`src/rtl/traffic_light_pkg.sv`:
```
// Shared constants for the traffic-light board monitor: segment codes,
// legal lamp patterns and road encodings.
package traffic_light_pkg;

    // Active-low 7-segment codes, bit 6 = segment g ... bit 0 = segment a
    localparam logic [6:0] SEG_0 = 7'b1000000;
    localparam logic [6:0] SEG_1 = 7'b1111001;
    localparam logic [6:0] SEG_2 = 7'b0100100;
    localparam logic [6:0] SEG_3 = 7'b0110000;
    localparam logic [6:0] SEG_4 = 7'b0011001;
    localparam logic [6:0] SEG_5 = 7'b0010010;
    localparam logic [6:0] SEG_6 = 7'b0000010;
    localparam logic [6:0] SEG_7 = 7'b1111000;
    localparam logic [6:0] SEG_8 = 7'b0000000;
    localparam logic [6:0] SEG_9 = 7'b0010000;
    localparam logic [6:0] SEG_A = 7'b0001000;
    localparam logic [6:0] SEG_B = 7'b0000011;
    localparam logic [6:0] SEG_C = 7'b1000110;
    localparam logic [6:0] SEG_D = 7'b0100001;
    localparam logic [6:0] SEG_E = 7'b0000110;
    localparam logic [6:0] SEG_F = 7'b0001110;

    // The only lamp patterns the controller is allowed to show
    localparam logic [4:0] LED_LEGAL_0 = 5'b00011;
    localparam logic [4:0] LED_LEGAL_1 = 5'b01000;
    localparam logic [4:0] LED_LEGAL_2 = 5'b10100;
    localparam logic [4:0] LED_LEGAL_3 = 5'b10000;
    localparam logic [4:0] LED_LEGAL_4 = 5'b00100;

    typedef enum logic [1:0] {
        ROAD_IDLE = 2'd0,
        ROAD_A    = 2'd1,
        ROAD_B    = 2'd2,
        ROAD_C    = 2'd3
    } road_e;

    function automatic logic isLegalLed(input logic [4:0] led);
        return (led == LED_LEGAL_0) || (led == LED_LEGAL_1) ||
               (led == LED_LEGAL_2) || (led == LED_LEGAL_3) ||
               (led == LED_LEGAL_4);
    endfunction

endpackage

```
`src/rtl/seg7_decoder.sv`:
```
// Maps an active-low 7-segment code back to its hex nibble; unknown codes
// decode to 0 with valid deasserted.
module seg7_decoder
    import traffic_light_pkg::*;
(
    input  logic [6:0] code_i,
    output logic [3:0] value_o,
    output logic       valid_o
);

    // Reverse lookup of the segment table
    always_comb begin
        value_o = 4'h0;
        valid_o = 1'b1;
        case (code_i)
            SEG_0:   value_o = 4'h0;
            SEG_1:   value_o = 4'h1;
            SEG_2:   value_o = 4'h2;
            SEG_3:   value_o = 4'h3;
            SEG_4:   value_o = 4'h4;
            SEG_5:   value_o = 4'h5;
            SEG_6:   value_o = 4'h6;
            SEG_7:   value_o = 4'h7;
            SEG_8:   value_o = 4'h8;
            SEG_9:   value_o = 4'h9;
            SEG_A:   value_o = 4'hA;
            SEG_B:   value_o = 4'hB;
            SEG_C:   value_o = 4'hC;
            SEG_D:   value_o = 4'hD;
            SEG_E:   value_o = 4'hE;
            SEG_F:   value_o = 4'hF;
            default: valid_o = 1'b0;
        endcase
    end

endmodule

```
`src/rtl/traffic_light_monitor.sv`:
```
// Passive checker for the traffic-light board: samples lamps and displays
// once per controller tick, decodes them and flags protocol violations.
module traffic_light_monitor
    import traffic_light_pkg::*;
#(
    parameter int SYNC_STAGES = 2
) (
    input  logic       CLK_50MHz,
    input  logic       Res_n,
    input  logic       Counter,
    input  logic [4:0] LED,
    input  logic [6:0] Seg4,
    input  logic [6:0] Seg3,
    input  logic [6:0] Seg2,
    input  logic [6:0] Seg1,
    output logic [1:0] Road,
    output logic [3:0] Digit3,
    output logic [3:0] Digit2,
    output logic [3:0] Digit1,
    output logic [3:0] Remain,
    output logic       Tick_Pulse,
    output logic       Err_Seg,
    output logic       Err_LED,
    output logic       Err_Count,
    output logic [7:0] Err_Total
);

    logic [SYNC_STAGES-1:0] sync_q;
    logic                   syncLast_q;
    logic                   tickDet_q;
    logic                   capValid_q;
    logic [4:0]             ledCap_q;
    logic [6:0]             seg4Cap_q, seg3Cap_q, seg2Cap_q, seg1Cap_q;

    road_e                  road_q, road_d;
    logic [3:0]             digit3_q, digit2_q, digit1_q, remain_q, remain_d;
    logic                   tickPulse_q;
    logic                   errSeg_q, errLed_q, errCount_q;
    logic [7:0]             errTotal_q, errTotal_d;
    logic                   prevValid_q;
    road_e                  prevRoad_q;
    logic [4:0]             prevLed_q;
    logic [3:0]             prevRemain_q;

    logic [3:0]             val4, val3, val2, val1;
    logic                   ok4, ok3, ok2, ok1;
    logic                   segErr_d, ledErr_d, countErr_d, active_d;

    seg7_decoder u_dec4 (.code_i(seg4Cap_q), .value_o(val4), .valid_o(ok4));
    seg7_decoder u_dec3 (.code_i(seg3Cap_q), .value_o(val3), .valid_o(ok3));
    seg7_decoder u_dec2 (.code_i(seg2Cap_q), .value_o(val2), .valid_o(ok2));
    seg7_decoder u_dec1 (.code_i(seg1Cap_q), .value_o(val1), .valid_o(ok1));

    // Synchronise Counter, register its edge, then capture the board inputs
    always_ff @(posedge CLK_50MHz or negedge Res_n) begin
        if (!Res_n) begin
            sync_q     <= '0;
            syncLast_q <= 1'b0;
            tickDet_q  <= 1'b0;
            capValid_q <= 1'b0;
            ledCap_q   <= '0;
            seg4Cap_q  <= '0;
            seg3Cap_q  <= '0;
            seg2Cap_q  <= '0;
            seg1Cap_q  <= '0;
        end else begin
            sync_q     <= {sync_q[SYNC_STAGES-2:0], Counter};
            syncLast_q <= sync_q[SYNC_STAGES-1];
            tickDet_q  <= sync_q[SYNC_STAGES-1] ^ syncLast_q;
            capValid_q <= tickDet_q;
            if (tickDet_q) begin
                ledCap_q  <= LED;
                seg4Cap_q <= Seg4;
                seg3Cap_q <= Seg3;
                seg2Cap_q <= Seg2;
                seg1Cap_q <= Seg1;
            end
        end
    end

    // Evaluate the captured sample against the previous one
    always_comb begin
        road_d   = ROAD_IDLE;
        segErr_d = !(ok4 && ok3 && ok2 && ok1);
        if (ok4) begin
            case (val4)
                4'h0:    road_d = ROAD_IDLE;
                4'hA:    road_d = ROAD_A;
                4'hB:    road_d = ROAD_B;
                4'hC:    road_d = ROAD_C;
                default: segErr_d = 1'b1;
            endcase
        end
        remain_d = val1;
        if (val2 > remain_d) remain_d = val2;
        if (val3 > remain_d) remain_d = val3;
        active_d   = (road_d != ROAD_IDLE);
        ledErr_d   = active_d && !isLegalLed(ledCap_q);
        countErr_d = active_d && prevValid_q && (road_d == prevRoad_q) &&
                     (ledCap_q == prevLed_q) && (prevRemain_q != 4'd0) &&
                     (remain_d != (prevRemain_q - 4'd1));
        errTotal_d = errTotal_q;
        if ((segErr_d || ledErr_d || countErr_d) && (errTotal_q != 8'hFF))
            errTotal_d = errTotal_q + 8'd1;
    end

    // Publish results, accumulate sticky errors and keep the previous context
    always_ff @(posedge CLK_50MHz or negedge Res_n) begin
        if (!Res_n) begin
            road_q       <= ROAD_IDLE;
            digit3_q     <= '0;
            digit2_q     <= '0;
            digit1_q     <= '0;
            remain_q     <= '0;
            tickPulse_q  <= 1'b0;
            errSeg_q     <= 1'b0;
            errLed_q     <= 1'b0;
            errCount_q   <= 1'b0;
            errTotal_q   <= '0;
            prevValid_q  <= 1'b0;
            prevRoad_q   <= ROAD_IDLE;
            prevLed_q    <= '0;
            prevRemain_q <= '0;
        end else begin
            tickPulse_q <= capValid_q;
            if (capValid_q) begin
                road_q     <= road_d;
                digit3_q   <= val3;
                digit2_q   <= val2;
                digit1_q   <= val1;
                remain_q   <= remain_d;
                errSeg_q   <= errSeg_q | segErr_d;
                errLed_q   <= errLed_q | ledErr_d;
                errCount_q <= errCount_q | countErr_d;
                errTotal_q <= errTotal_d;
                if (active_d) begin
                    prevValid_q  <= 1'b1;
                    prevRoad_q   <= road_d;
                    prevLed_q    <= ledCap_q;
                    prevRemain_q <= remain_d;
                end else begin
                    prevValid_q  <= 1'b0;
                end
            end
        end
    end

    assign Road       = road_q;
    assign Digit3     = digit3_q;
    assign Digit2     = digit2_q;
    assign Digit1     = digit1_q;
    assign Remain     = remain_q;
    assign Tick_Pulse = tickPulse_q;
    assign Err_Seg    = errSeg_q;
    assign Err_LED    = errLed_q;
    assign Err_Count  = errCount_q;
    assign Err_Total  = errTotal_q;

endmodule

```
`config.mk`:
```
export PLATFORM = ihp-sg13g2
export DESIGN_NAME = traffic_light_monitor
export DESIGN_NICKNAME = d
export VERILOG_FILES = /design/src/rtl/traffic_light_pkg.sv /design/src/rtl/seg7_decoder.sv /design/src/rtl/traffic_light_monitor.sv
export SDC_FILE = /design/constraint.sdc
export NUM_CORES = 1
export LEC_CHECK = 0
export BUFFER_PORTS_ARGS = -buffer_cell sg13g2_buf_2
export CORE_ASPECT_RATIO = 1.75
export CORE_MARGIN = 20
export CORE_UTILIZATION = 25
export DETAILED_ROUTE_END_ITERATION = 8
export SLEW_MARGIN = 20
export SYNTH_ARGS = -nofsm -noshare
export SYNTH_HDL_FRONTEND = slang
export SYNTH_HIERARCHICAL = 1
export SYNTH_SLANG_ARGS = --single-unit
```
`constraint.sdc`:
```
create_clock -name CLK_50MHz -period 5.1 [get_ports CLK_50MHz]
set_input_delay 0.255 -clock CLK_50MHz [delete_from_list [all_inputs] [get_ports CLK_50MHz]]
set_output_delay 0.255 -clock CLK_50MHz [all_outputs]
set_load 0.02 [all_outputs]
```
After elaboration in Yosys (flattened, before gate mapping)
Cells that the tools add are included.

storage, ports and cells
  output and inout port bits = 30
  word-level logic and storage cells = 150
  flip-flop bits (word level) = 80

cells by class
  bitwise operators = 4
  equality and inequality tests = 72
  reductions and logical operators = 32
  order comparisons = 2
  multiplexer cells = 15
  add/sub/neg operators = 2

operator list
  cell                 count
  $pmux 4 s15          4
  $eq 7x7->1 const B   16
  $eq 7x5->1 const B   12
  $eq 7x6->1 const B   12
  $reduce_or 16->1     4
  $eq 7x2->1 const B   8
  $eq 7x4->1 const B   8
  $eq 7x3->1 const B   4
  $logic_not 7->1      4
  $eq 4x4->1 const B   3
  $eq 5x5->1 const B   2
  $logic_and 1x1->1    10
  $add 8x1->8 const B  1
  $gt 4x4->1           2
  $mux 4               2
  $ne 8x8->1 const B   1
  $mux 1               7
  $logic_or 1x1->1     6
  $pmux 2 s3           1
  $eq 5x2->1 const B   1
  $eq 5x3->1 const B   1
  $eq 5x4->1 const B   1
  $eq 5x5->1           1
  $logic_not 4->1      1
  11 further kinds     15

Depth between registers and ports, before layout
Gate-level depths: netlist (run 1).

  word-level depth = 14
  depth in mapped cells = 15

Modules after synthesis
The synthesis (run 1) kept the hierarchy.

by module, submodules not included
  module                 cells an instance  instances  area an instance (um2)
  traffic_light_monitor  335                1          6,910.9
  seg7_decoder           54                 4          547.9

Worst setup path after synthesis (run 1)
No wires, ideal clock.

  path type = register to register
  start = register seg1Cap_q[5]
  end = register errTotal_q[5], in the netlist Err_Total[5]
  clock period less this slack = 2,348 ps
  slack = 2,752 ps
  cell stages (with the launch flop) = 14
  required time = 4,975 ps
  arrival = 2,222 ps
  path through = dfrbpq_1 nor2b_1 and3_1 nor3_2 nand3_1 nand2b_1 nand2_1 a221oi_1 o21ai_1 and2_1 nor3_1 mux2_2 nor4_1 xor2_1

on the way
  word-level cells in the longest chain between the ends = 11

ends and longest elaborated chain
  element                             line                          text
  start, declared                     traffic_light_monitor.sv:33   logic [6:0] seg4Cap_q, seg3Cap_q, seg2Cap_q, seg1Cap_q;
  start signal, assigned              traffic_light_monitor.sv:76   seg1Cap_q <= Seg1;
  $eq 7x4->1 (tied with other cells)  seg7_decoder.sv:15            case (code_i)
  $pmux 4 s15 *                       seg7_decoder.sv:15
  named net val1[2]                   traffic_light_monitor.sv:45   logic [3:0] val4, val3, val2, val1;
  $gt 4x4->1                          traffic_light_monitor.sv:95   if (val2 > remain_d) remain_d = val2;
  $mux 4 *                            traffic_light_monitor.sv:95
  $gt 4x4->1                          traffic_light_monitor.sv:96   if (val3 > remain_d) remain_d = val3;
  $mux 4 *                            traffic_light_monitor.sv:96
  $ne 4x4->1 *                        traffic_light_monitor.sv:101  (remain_d != (prevRemain_q - 4'd1));
  $logic_and 1x1->1 *                 traffic_light_monitor.sv:100  (ledCap_q == prevLed_q) && (prevRemain_q != 4'd0) &&
  $logic_or 1x1->1 *                  traffic_light_monitor.sv:103  if ((segErr_d || ledErr_d || countErr_d) && (errTotal_q != 8'hFF))
  $logic_and 1x1->1 *                 traffic_light_monitor.sv:103
  $reduce_and 2->1 (no line) *        --
  end signal, assigned                traffic_light_monitor.sv:135  errTotal_q <= errTotal_d;
  end, declared                       traffic_light_monitor.sv:39   logic [7:0] errTotal_q, errTotal_d;

The timed path passes the listed nets; every way through them passes the cells marked *.
A chain may end at the register's enable or synchronous reset.

Worst setup path in the final report (run 1)
  start = register seg1Cap_q[3]
  end = register errTotal_q[5], in the netlist Err_Total[5]

Same word-level chain as after synthesis.

==> parameters.txt, run 1 <==
Parameter                              Value

Run status
  Status ... complete, but fails checks
  Violations in the final reports ... max-fanout violations

STA
  Worst relative slew slack ... approximately 82%
  Number of max-fanout violations in the final report ... 1
  Total count of hold-check failures in the final report ... 0
  Setup repair after global routing missed its margin ... false
  Tmin final ... 2.88 ns
  Final period util ... about 56%
  Setup Skew ... 0.00576 ns
  WHS ... 0.0476 ns
  Tightest Pin Transition ... 0.456 ns
  Accumulated negative setup slack ... 0 ns
  Worst path setup slack after routing ... 2.22 ns
  Number of pins exceeding their max-slew limit in the final report ... 0
  Setup Viol. Count Final ... 0
  Fmax ... 348 MHz

Die
  # IOs ... 66
  Core area ... 0.0359 mm²
  Number of tapcells ... 0
  DIE AREA ... between 0.05 and 0.06 mm²
  Starting utilization of the core area ... 25.3%
  Number of placement rows ... 66
  Die Y-Extent ... 292 µm
  Die span in x ... about 180 µm

Worst setup path
  Worst Path Max Fanout ... 8
  CP endpoint kind ... flip-flop
  Critical Setup Path Class ... flip-flop to flip-flop
  Path depth of the worst reg2reg path ... 14
  Signal arrival time at the worst endpoint ... around 3.1 ns
  Required time at the endpoint of the critical path ... 5.27 ns
  Crit path launch type ... flip-flop

Synth
  Number of distinct library cells after synthesis ... 37
  Count of synthesis-stage warnings from yosys ... 7
  Post-Syn Instances ... 551
  Cell type with the highest aggregate area in the netlist ... dfrbpq_1
  Post-synth top area share ... between 40% and 50%
  Syn nets ... 587
  Most area-consuming cells after synthesis ... dfrbpq_1 43%, mux2_1 10%, nor2_1 3.8%
  Mean Syn Cell Area ... approximately 17 µm²
  Flip-flop and latch count after synthesis ... 80
  Post-synthesis instance area ... 0.00910 mm²
  Sequential fraction of the synthesis area ... 43.1%

Clock network
  CTS root buffer ... buf_8
  TritonCTS clock tree ... built
  Post-cts resize count ... 0
  H-Tree Depth ... 4
  Maximum count of clock buffers along a single path ... 2
  Cts-stage hold buffer count ... 0
  Later-pin clock latency in the skew report ... 0.30 ns
  Total clock sinks ... 80
  Number of buffers created by CTS ... 17
  Clock edge transition at the registers on the reported setup and hold paths ... 0.03 ns
  Buffer count from post-CTS setup fixing ... 0

Global route
  Tot GR Track Use ... between 4 and 5%
  GR Metal2 Demand/Resource ... between 10% and 20%
  Overflow left after global routing ... 0
  Metal3 global-route usage ... 6.14%
  First-pass GRT wire length ... 26,900 µm
  Maximum number of pins on one net before global-route repair ... 17
  Highest-utilization routing layer at the global route stage ... Metal2
  Metal4 usage ... 0.0916%
  Number of antenna violations at the first check in global routing ... 0
  Vias in the first global route ... 4,076

Cells and area
  Antenna Diode Count ... 0
  Area used by multi-input combinational logic ... 0.00470 mm²
  Layout cell share with drive strength beyond 1 ... between 10% and 20%
  Post-synthesis to final-layout area growth ... 15.1%
  Layout net count ... 700
  Register Area ... 0.00392 mm²
  Highest-count cells in the layout ignoring fill and taps ... 80 x dfrbpq_1, 65 x buf_2, 53 x buf_1
  Most common cell after layout, fill and taps aside ... dfrbpq_1
  Count of fill cells added during filler insertion ... between 2,000 and 2,500
  Final instance count without filler cells ... around 660

Routing
  Post-DRT Antenna Nets ... 0
  Wire per inst ... between 20 and 30 µm
  DRC violations left ... 0
  Final WL ... 17,300 µm
  Initial DRC Count ... 238
  DR vias/cell ... 6.30
  Pre-antenna DRT Iters ... 4
  Overall via count from detail_route ... 4,172

Place
  Quantity of I/O buffers inserted on ports ... 65
  Routability congestion estimate from global placement ... ~0.48
  Post-placement worst setup slack ... 2.27 ns
  Detailed-placement wirelength estimate ... around 14,000 µm
  Number of placed instances with taps included ... 645

Min path
  Worst min-delay path class ... input port to flip-flop
  Min-Delay Path Depth ... 1

Power
  Power density normalized to cell area ... 203 mW/mm²
  Leak ... 1650 nW
  VDD IR max ... 1.52 mV

Job
  Number of maximum-capacitance constraint violations ... 0
sequential cells by signal, summed over array words and instances (netlist names), 5 cells and up:
signal,count
Err_Total,8
seg1Cap_q,7
seg2Cap_q,7
seg3Cap_q,7
seg4Cap_q,7
ledCap_q,5
prevLed_q,5
power breakdown:
group | internal (mW) | switching, mW
registers | 0.972 | 0.0623
clock network | 0.469 | 0.200
logic | 0.190 | 0.229
total | 1.63 | 0.491
worst max-delay path: stages (launching register included):
cell	delay, ns
dfrbpq_1	0.19
buf_1	0.15
buf_1	0.18
nor4_1	0.10
nor3_2	0.13
nand3_1	0.40
nand2b_1	0.18
nand2_1	0.08
a221oi_1	0.23
o21ai_1	0.14
and2_1	0.10
nor3_1	0.27
mux2_2	0.30
nor4_1	0.18
xor2_1	0.14
path summary, 6_finish.rpt:
| path | startpoint | to | slack (ns) |
|---|---|---|---|
| max in group asynchronous | Res_n | Digit1[3] | 3.70 |
| max | seg1Cap_q[3] | Err_Total[5] | 2.22 |
| min in group asynchronous | Res_n | ledCap_q[1] | 0.21 |
| min reg2reg | sync_q[0] | sync_q[1] | 0.19 |
| min | Counter | sync_q[0] | 0.05 |
| max reg2reg | seg1Cap_q[3] | Err_Total[5] | 2.22 |
layer usage:
metal / vias up / wire, µm
Metal2: 1860 / 9940
Metal5: - / 0
Metal3: 83 / 6880
Metal1: 2229 / -
Metal4: 0 / 475
final cells by class:
type	count	share of cell area [%]
clock buffers	17	7.15
flip-flops and latches	80	37.4
repair buffers	118	9.30
multi-input cells	425	44.9
inverters	22	1.28
cell families (layout without fill, tap and decap cells):
kind of cell | count (synthesis) | count (layout) | synth area share (%)
compound gates | 81 | 81 | 8.75
buf+inv | 46 | 157 | 5.30
flops | 80 | 80 | 43.1
simple gates | 258 | 258 | 26.7
xor+xnor | 28 | 28 | 4.46
mux | 58 | 58 | 11.7
metrics by stage:
| step | total power, mW | util, % | area (µm²) |
|---|---|---|---|
| global placement | 1.46 | 27.1 | 9730 |
| finish | 2.12 | 29.2 | 10500 |
| global route | 2.22 | 29.2 | 10500 |
| detailed placement | 1.46 | 27.1 | 9730 |
| floorplan | 1.34 | - | 9100 |
| CTS | 2.14 | 29.2 | 10500 |
cells in the mapped netlist, drive strengths merged:
master  count
xnor2      21
and4        1
a21o        7
inv        22
buf        24
mux2       58
dfrbpq     80
nand3b      6
a21oi      29
nand2      36
o21ai      33
xor2        7
nor4       30
a22oi       8
and3        5
nor3       34
nand4       7
a221oi      4
and2        8
or2        11
nand2b     28
nor2b      20
nor2       48
or3         1
nand3      23
Power figures use the tool's default switching activity.
==> inputs of run 2 (changes only) <==
Clock period 5.1 ns to 2.75 ns, I/O delays scaled along.
==> run 2 against run 1 <==
  * The run still ends with max-fanout violations unresolved
  * Clock skew rose by 0.0047 ns
  * Sequential cell count did not move
  * Worst hold slack got worse by 0.014 ns
  * Cell area rose by 2.9%
  * Final cell count rose by 3.5%
  * Largest cell class unchanged
==> parameters.txt, run 2 (synthesis results as in run 1) <==
Parameter                              Value

Routing
  Wire per inst ... 25.9 µm
  Total length of routed Metal4 wires ... 510 µm
  Sum of Metal3 wire segment lengths after detailed routing ... 6920 µm
  Final WL ... 17,800 µm
  Pre-antenna DRT Iters ... 5
  Metal2 Routed Length ... 10,300 µm
  Initial DRC Count ... 301
  Post-DRT Antenna Nets ... 0
  Overall via count from detail_route ... 4,355
  DR vias/cell ... about 6.4
  DRC violations left ... 0

Clock network
  TritonCTS clock tree ... built
  Number of buffers created by CTS ... 17
  H-Tree Depth ... 4
  Total clock sinks ... 80
  Later-pin clock latency in the skew report ... 0.30 ns
  Clock edge transition at the registers on the reported setup and hold paths ... 0.03 ns
  Maximum count of clock buffers along a single path ... 2
  CTS root buffer ... buf_8

Worst setup path
  Reg-to-reg slack, setup ... 0.25 ns
  Destination of the critical timing path ... Err_Total[5]
  CP endpoint kind ... flip-flop
  Largest incremental delay on the critical path ... 0.26 ns
  Path depth of the worst reg2reg path ... 14
  Worst Path Max Fanout ... 8
  Crit path buffers/inverters ... 2
  Critical Setup Path Class ... flip-flop to flip-flop
  Critical-path cell with the highest stage delay ... a221oi_1
  Required time at the endpoint of the critical path ... 2.92 ns
  Crit path launch type ... flip-flop
  Signal arrival time at the worst endpoint ... 2.67 ns
  Kind of cell with the highest combined delay on the critical path ... simple AND/OR/NAND/NOR gates
  Crit path launch ... seg3Cap_q[1]
  Endpoint of the most critical register-to-register path ... Err_Total[5]
  Crit path depth ... 14
  R2r startpoint ... seg3Cap_q[1]
  Cell-by-cell listing of the critical path ... buf_1 -> nand3b_1 -> nor4_2 -> nor3_2 -> nand2_2 -> buf_1 -> o21ai_1 -> a221oi_1 -> nor4_1 -> nor4_2 -> nor3_1 -> mux2_2 -> nor4_1 -> xor2_1

Power
  Sequential share of power ... 48.8%
  Power density normalized to cell area ... 367 mW/mm²
  Net load switching power ... 0.913 mW
  Share of total power in combinational logic ... 19.9%
  Sw Ratio ... a little under a quarter
  Clock network fraction of design power ... 31.2%
  Internal power ... between 3 and 4 mW
  VDD IR max ... roughly 5.8 mV
  Leak ... 1630 nW

STA
  Setup Viol. Count Final ... 0
  Total count of hold-check failures in the final report ... 0
  Fmax ... around 400 MHz
  Tightest Pin Transition ... roughly 0.38 ns
  Number of pins exceeding their max-slew limit in the final report ... 0
  Tmin final ... 2.50 ns
  Accumulated negative setup slack ... 0 ns
  Number of max-fanout violations in the final report ... 1
  Setup repair after global routing missed its margin ... false
  Final period util ... 90.9%
  Setup Skew ... between 0.01 and 0.015 ns
  Worst relative slew slack ... a little over four fifths

Die
  Die Y-Extent ... 292 µm
  Number of tapcells ... 0
  Number of placement rows ... 66
  Core area ... about 0.036 mm²
  DIE AREA ... between 0.05 and 0.06 mm²
  Starting utilization of the core area ... 25.3%
  Die span in x ... roughly 180 µm
  # IOs ... 66

Cells and area
  Final instance count without filler cells ... 685
  Antenna Diode Count ... 0
  Post-synthesis to final-layout area growth ... 18.5%
  Count of fill cells added during filler insertion ... 2,397
  Max FFs per register ... 8
  Layout cell share with drive strength beyond 1 ... 16.9%
  Layout net count ... 723
  Highest-count cells in the layout ignoring fill and taps ... 80 x dfrbpq_1, 67 x buf_2, 60 x buf_1
  Most common cell after layout, fill and taps aside ... dfrbpq_1

Job
  Number of maximum-capacitance constraint violations ... 0

Global route
  Vias in the first global route ... 4,168
  Tot GR Track Use ... 4.58%
  First-pass GRT wire length ... approximately 28,000 µm
  Number of antenna violations at the first check in global routing ... 0
  Maximum number of pins on one net before global-route repair ... 17
  Overflow left after global routing ... 0

Min path
  Worst min-delay path class ... input port to flip-flop

Place
  Routability congestion estimate from global placement ... 0.488
  Quantity of I/O buffers inserted on ports ... 65
  Number of placed instances with taps included ... between 600 and 700
  Detailed-placement wirelength estimate ... about 14,000 µm

Run status
  Status ... complete, but fails checks
  Violations in the final reports ... max-fanout violations
run 2: metal layers:
metal   part of all wire, %  GRT usage [%]
Metal5                    0              0
Metal4                  2.9         0.0749
Metal3                   39           6.28
Metal2                   58           12.7
run 2: cell type report:
| class | instances | area [µm²] | area share, % |
|---|---|---|---|
| Clock buffer | 17 | 749 | 6.95 |
| Multi-Input combinational cell | 425 | 4710 | 43.7 |
| Sequential cell | 80 | 3920 | 36.3 |
| Timing Repair Buffer | 141 | 1270 | 11.8 |
| Inverter | 22 | 134 | 1.24 |
run 2: how the worst min path moves through the flow:
stage / start / endpoint / slack, ns / cells after the start
after detailed placement: sync_q[0] / sync_q[1] / 0.18 / 0
after floorplan: Counter / sync_q[0] / 0.17 / 0
after CTS: Seg4[6] / seg4Cap_q[6] / 0.005 / 2
after global routing: Seg4[1] / seg4Cap_q[1] / 0.01 / 2
after global placement: sync_q[0] / sync_q[1] / 0.19 / 0
final: Seg4[3] / seg4Cap_q[3] / 0.03 / 2
run 2: worst reg2reg max path, stage by stage (launching register included):
cell	delay [ns]
dfrbpq_1	0.24
buf_1	0.15
nand3b_1	0.14
nor4_2	0.22
nor3_2	0.09
nand2_2	0.09
buf_1	0.17
o21ai_1	0.09
a221oi_1	0.26
nor4_1	0.13
nor4_2	0.20
nor3_1	0.08
mux2_2	0.19
nor4_1	0.19
xor2_1	0.13
run 2: what timing repair did:
item                                   in CTS  in global routing
setup endpoints to repair                   0                  6
hold buffers                                1                 13
resized for setup                           0                  2
endpoints found under the hold margin       1                 13
setup buffers                               0                  2
run 2: stage by stage:
| step | utilization (%) | area (µm²) | total power, mW | worst slack [ns] | hold WS, ns |
|---|---|---|---|---|---|
| after CTS | 29.4 | 10500 | 3.98 | 0.160 | 0.00480 |
| after floorplan | - | 9100 | 2.49 | 0.402 | 0.170 |
| final | 30.0 | 10800 | 3.96 | 0.249 | 0.0339 |
| after detailed placement | 27.2 | 9780 | 2.73 | 0.174 | 0.184 |
| after global placement | 27.2 | 9780 | 2.72 | 0.244 | 0.185 |
| after global routing | 30.0 | 10800 | 4.15 | 0.00508 | 0.0113 |
run 2: power by group through the flow:
stage | logic (mW) | registers [mW] | clock network (mW)
final | 0.789 | 1.93 | 1.23
after global routing | 0.872 | 1.96 | 1.31
after CTS | 0.781 | 1.94 | 1.26
after detailed placement | 0.778 | 1.95 | 0
after global placement | 0.775 | 1.95 | 0
after floorplan | 0.519 | 1.97 | 0
==> inputs of run 3 (changes only) <==
Settings changed: SYNTH_HIERARCHICAL 1 to unset.
==> run 3 against run 2 <==
  * The run still ends with max-fanout violations unresolved
  * Register-to-register slack lost 0.15 ns
  * Synthesized cell count is 1.8% higher
  * Synthesized area down 3.0%
  * Clock power about the same
  * Routed wire length grew 11%
  * Cell area hardly changed
==> parameters.txt, run 3 <==
Parameter                              Value

STA
  Final period util ... between 90% and 100%
  Tmin final ... 2.65 ns
  Number of max-fanout violations in the final report ... 1
  Worst relative slew slack ... 86.9%
  Fmax ... roughly 380 MHz
  Setup Skew ... 0.0144 ns
  WHS ... 0.0102 ns
  Number of pins exceeding their max-slew limit in the final report ... 0
  Accumulated negative setup slack ... 0 ns
  Tightest Pin Transition ... between 0.3 and 0.4 ns
  Total count of hold-check failures in the final report ... 0
  Setup Viol. Count Final ... 0

Routing
  Final WL ... 19,700 µm
  Pre-antenna DRT Iters ... 4
  Overall via count from detail_route ... 4,671
  Post-DRT Antenna Nets ... 0
  DRC violations left ... 0
  Wire per inst ... 27.7 µm
  DR vias/cell ... ~6.6
  Initial DRC Count ... 285

Die
  Core area ... 0.0348 mm²
  Starting utilization of the core area ... around 25%
  Number of tapcells ... 0
  Die Y-Extent ... just under 300 µm
  Number of placement rows ... 65
  # IOs ... 66
  DIE AREA ... 0.0525 mm²
  Die span in x ... 182 µm

Synth
  Number of distinct library cells after synthesis ... 34
  Post-Syn Instances ... 561
  Synthesized-area fraction occupied by xor and xnor cells ... ~3.5%
  Sequential fraction of the synthesis area ... 44.4%
  Most area-consuming cells after synthesis ... dfrbpq_1 44%, mux2_1 6.8%, nor2_1 4.2%
  Post-synthesis instance area ... 0.00883 mm²
  Mean Syn Cell Area ... 15.7 µm²
  Post-synth top area share ... approximately 44%
  Complex-gate fraction of the synthesized area ... between 10% and 20%
  Syn nets ... between 500 and 600
  Commonest cells in the netlist ... 80 x dfrbpq_1, 51 x nor2_1, 40 x o21ai_1
  Count of synthesis-stage warnings from yosys ... 1
  Fraction of the mapped netlist area in simple logic gates ... 26.8%
  Multiplexer fraction of the synthesized cell area ... 6.78%
  Dominant cell by count in the synthesized netlist ... dfrbpq_1
  Cell type with the highest aggregate area in the netlist ... dfrbpq_1
  Flip-flop and latch count after synthesis ... 80
  Top flip-flop cell by instance count after synthesis ... dfrbpq_1
  Largest family of logic cells by synthesized area ... simple AND/OR/NAND/NOR gates

Worst setup path
  Reg-to-reg slack, setup ... about 0.097 ns
  Worst Path Max Fanout ... 7
  Cell-by-cell listing of the critical path ... buf_1 -> inv_1 -> nand4_1 -> a21o_2 -> a221oi_1 -> or4_1 -> and4_2 -> nor3_2 -> or4_1 -> or4_1 -> and4_1 -> a221oi_1 -> buf_2 -> nand2b_1 -> xnor2_1
  Largest incremental delay on the critical path ... 0.30 ns
  Critical-path cell with the highest stage delay ... or4_1
  R2r startpoint ... seg2Cap_q[2]
  Critical Setup Path Class ... flip-flop to flip-flop
  Crit path launch type ... flip-flop
  Signal arrival time at the worst endpoint ... around 2.8 ns
  Crit path launch ... seg2Cap_q[2]
  Endpoint of the most critical register-to-register path ... Err_Total[1]
  Path depth of the worst reg2reg path ... 15
  Required time at the endpoint of the critical path ... 2.93 ns
  Cell occurring most often along the worst timing path ... or4_1
  CP endpoint kind ... flip-flop

Min path
  Min-Delay Path Depth ... 3
  Capture endpoint of the worst hold path ... seg2Cap_q[3]
  Worst min-delay path class ... input port to flip-flop
  Source of the worst hold timing path ... Seg2[3]

Cells and area
  Final instance count without filler cells ... 710
  Layout cell share with drive strength beyond 1 ... between 10% and 20%
  Highest-count cells in the layout ignoring fill and taps ... 88 x buf_1, 74 x buf_2, 72 x dfrbpq_1
  Most common cell after layout, fill and taps aside ... buf_1
  Count of fill cells added during filler insertion ... between 2,000 and 2,500
  Post-synthesis to final-layout area growth ... 22.1%
  Layout net count ... 748
  Antenna Diode Count ... 0
  Max FFs per register ... 8
  Share of the core filled with cells ... between 30% and 40%

Clock network
  TritonCTS clock tree ... built
  Number of buffers created by CTS ... 17
  Later-pin clock latency in the skew report ... 0.30 ns
  Clock edge transition at the registers on the reported setup and hold paths ... ~0.03 ns
  CTS root buffer ... buf_8
  H-Tree Depth ... 4
  Maximum count of clock buffers along a single path ... 2
  Total clock sinks ... 80

Power
  Clock network fraction of design power ... 29.8%
  Leak ... 1560 nW
  Power density normalized to cell area ... ~400 mW/mm²
  Share of total power in combinational logic ... a little over a fifth
  VDD IR max ... 8.52 mV
  Sequential share of power ... 48.2%
  Sw Ratio ... between 20% and 30%
  Final Total Pwr ... 4.23 mW
  Internal power ... 3.19 mW
  Net load switching power ... 1.04 mW

Place
  Detailed-placement wirelength estimate ... 15,500 µm
  Quantity of I/O buffers inserted on ports ... 65
  Number of placed instances with taps included ... 658
  Routability congestion estimate from global placement ... 0.485

Run status
  Violations in the final reports ... max-fanout violations
  Status ... complete, but fails checks

Global route
  Maximum number of pins on one net before global-route repair ... 17
  Tot GR Track Use ... 5.05%
  Vias in the first global route ... between 4,000 and 5,000
  Number of antenna violations at the first check in global routing ... 0
  First-pass GRT wire length ... 29,900 µm
  Overflow left after global routing ... 0

Job
  Number of maximum-capacitance constraint violations ... 0
==> run 3: cell types whose count changed after synthesis, sizes merged, moves of 7 or more <==
cell / previous run / this run
a221oi: 4 / 15
and2: 8 / 22
buf: 24 / 43
mux2: 58 / 33
nand2b: 28 / 18
nand3: 23 / 15
nor3: 34 / 19
nor4: 30 / 16
o21ai: 33 / 40
xnor2: 21 / 8
==> run 3: cell type report <==
class / instances / area [µm²] / share of cell area, %
Timing Repair Buffer: 175 / 1540 / 14.3
Sequential cell: 80 / 3930 / 36.5
Clock buffer: 17 / 749 / 6.95
Inverter: 22 / 120 / 1.11
Multi-Input combinational cell: 416 / 4440 / 41.2
==> run 3: worst max-delay path: cells and delay by family (launching register included) <==
| kind | cells | cell delay [ns] |
|---|---|---|
| simple gates | 8 | 1.34 |
| xor+xnor | 1 | 0.09 |
| buf+inv | 3 | 0.30 |
| flops | 1 | 0.21 |
| compound gates | 3 | 0.60 |
==> run 3: per-stage QoR <==
| stage | setup WS [ns] | area, µm² |
|---|---|---|
| after floorplan | 0.313 | 8830 |
| after global placement | 0.105 | 9550 |
| after detailed placement | 0.0184 | 9550 |
| after CTS | 0.0405 | 10500 |
| after global routing | -0.0574 | 10800 |
| final | 0.0972 | 10800 |
==> run 3: metal layers <==
metal / vias up / share of wire, % / GRT usage, % / wire length, µm
Metal1: 2323 / - / - / -
Metal2: 2131 / 57 / 14.8 / 11200
Metal3: 217 / 36 / 6.34 / 7000
Metal4: 0 / 7.6 / 0 / 1510
Metal5: - / 0 / 0 / 0
==> run 3: logic make-up after synthesis <==
family,Yosys count
simple gates,255
compound gates,107
flops,80
buf+inv,65
mux,33
xor+xnor,21
==> run 3: worst max-delay path by stage <==
| stage | end | cells past startpoint |
|---|---|---|
| finish | Err_Total[1] | 15 |
| CTS | Err_Total[1] | 15 |
| global route | Err_Total[5] | 18 |
| floorplan | Err_Total[1] | 16 |
| detailed placement | Err_Total[1] | 15 |
| global placement | Err_Total[1] | 16 |
==> run 3: what timing repair did <==
action | in CTS | in global routing
endpoints found under the setup margin | 0 | 8
hold endpoints to repair | 11 | 0
gates resized for setup | 0 | 27
setup buffers | 0 | 24
hold buffers | 11 | 0
==> run 3: power groups by stage <==
stage	Combinational, mW	Clock (mW)	Sequential [mW]
finish	0.931	1.26	2.04
global placement	0.867	0	2.05
global route	1.03	1.33	2.07
CTS	0.887	1.29	2.04
floorplan	0.601	0	2.03
detailed placement	0.873	0	2.05
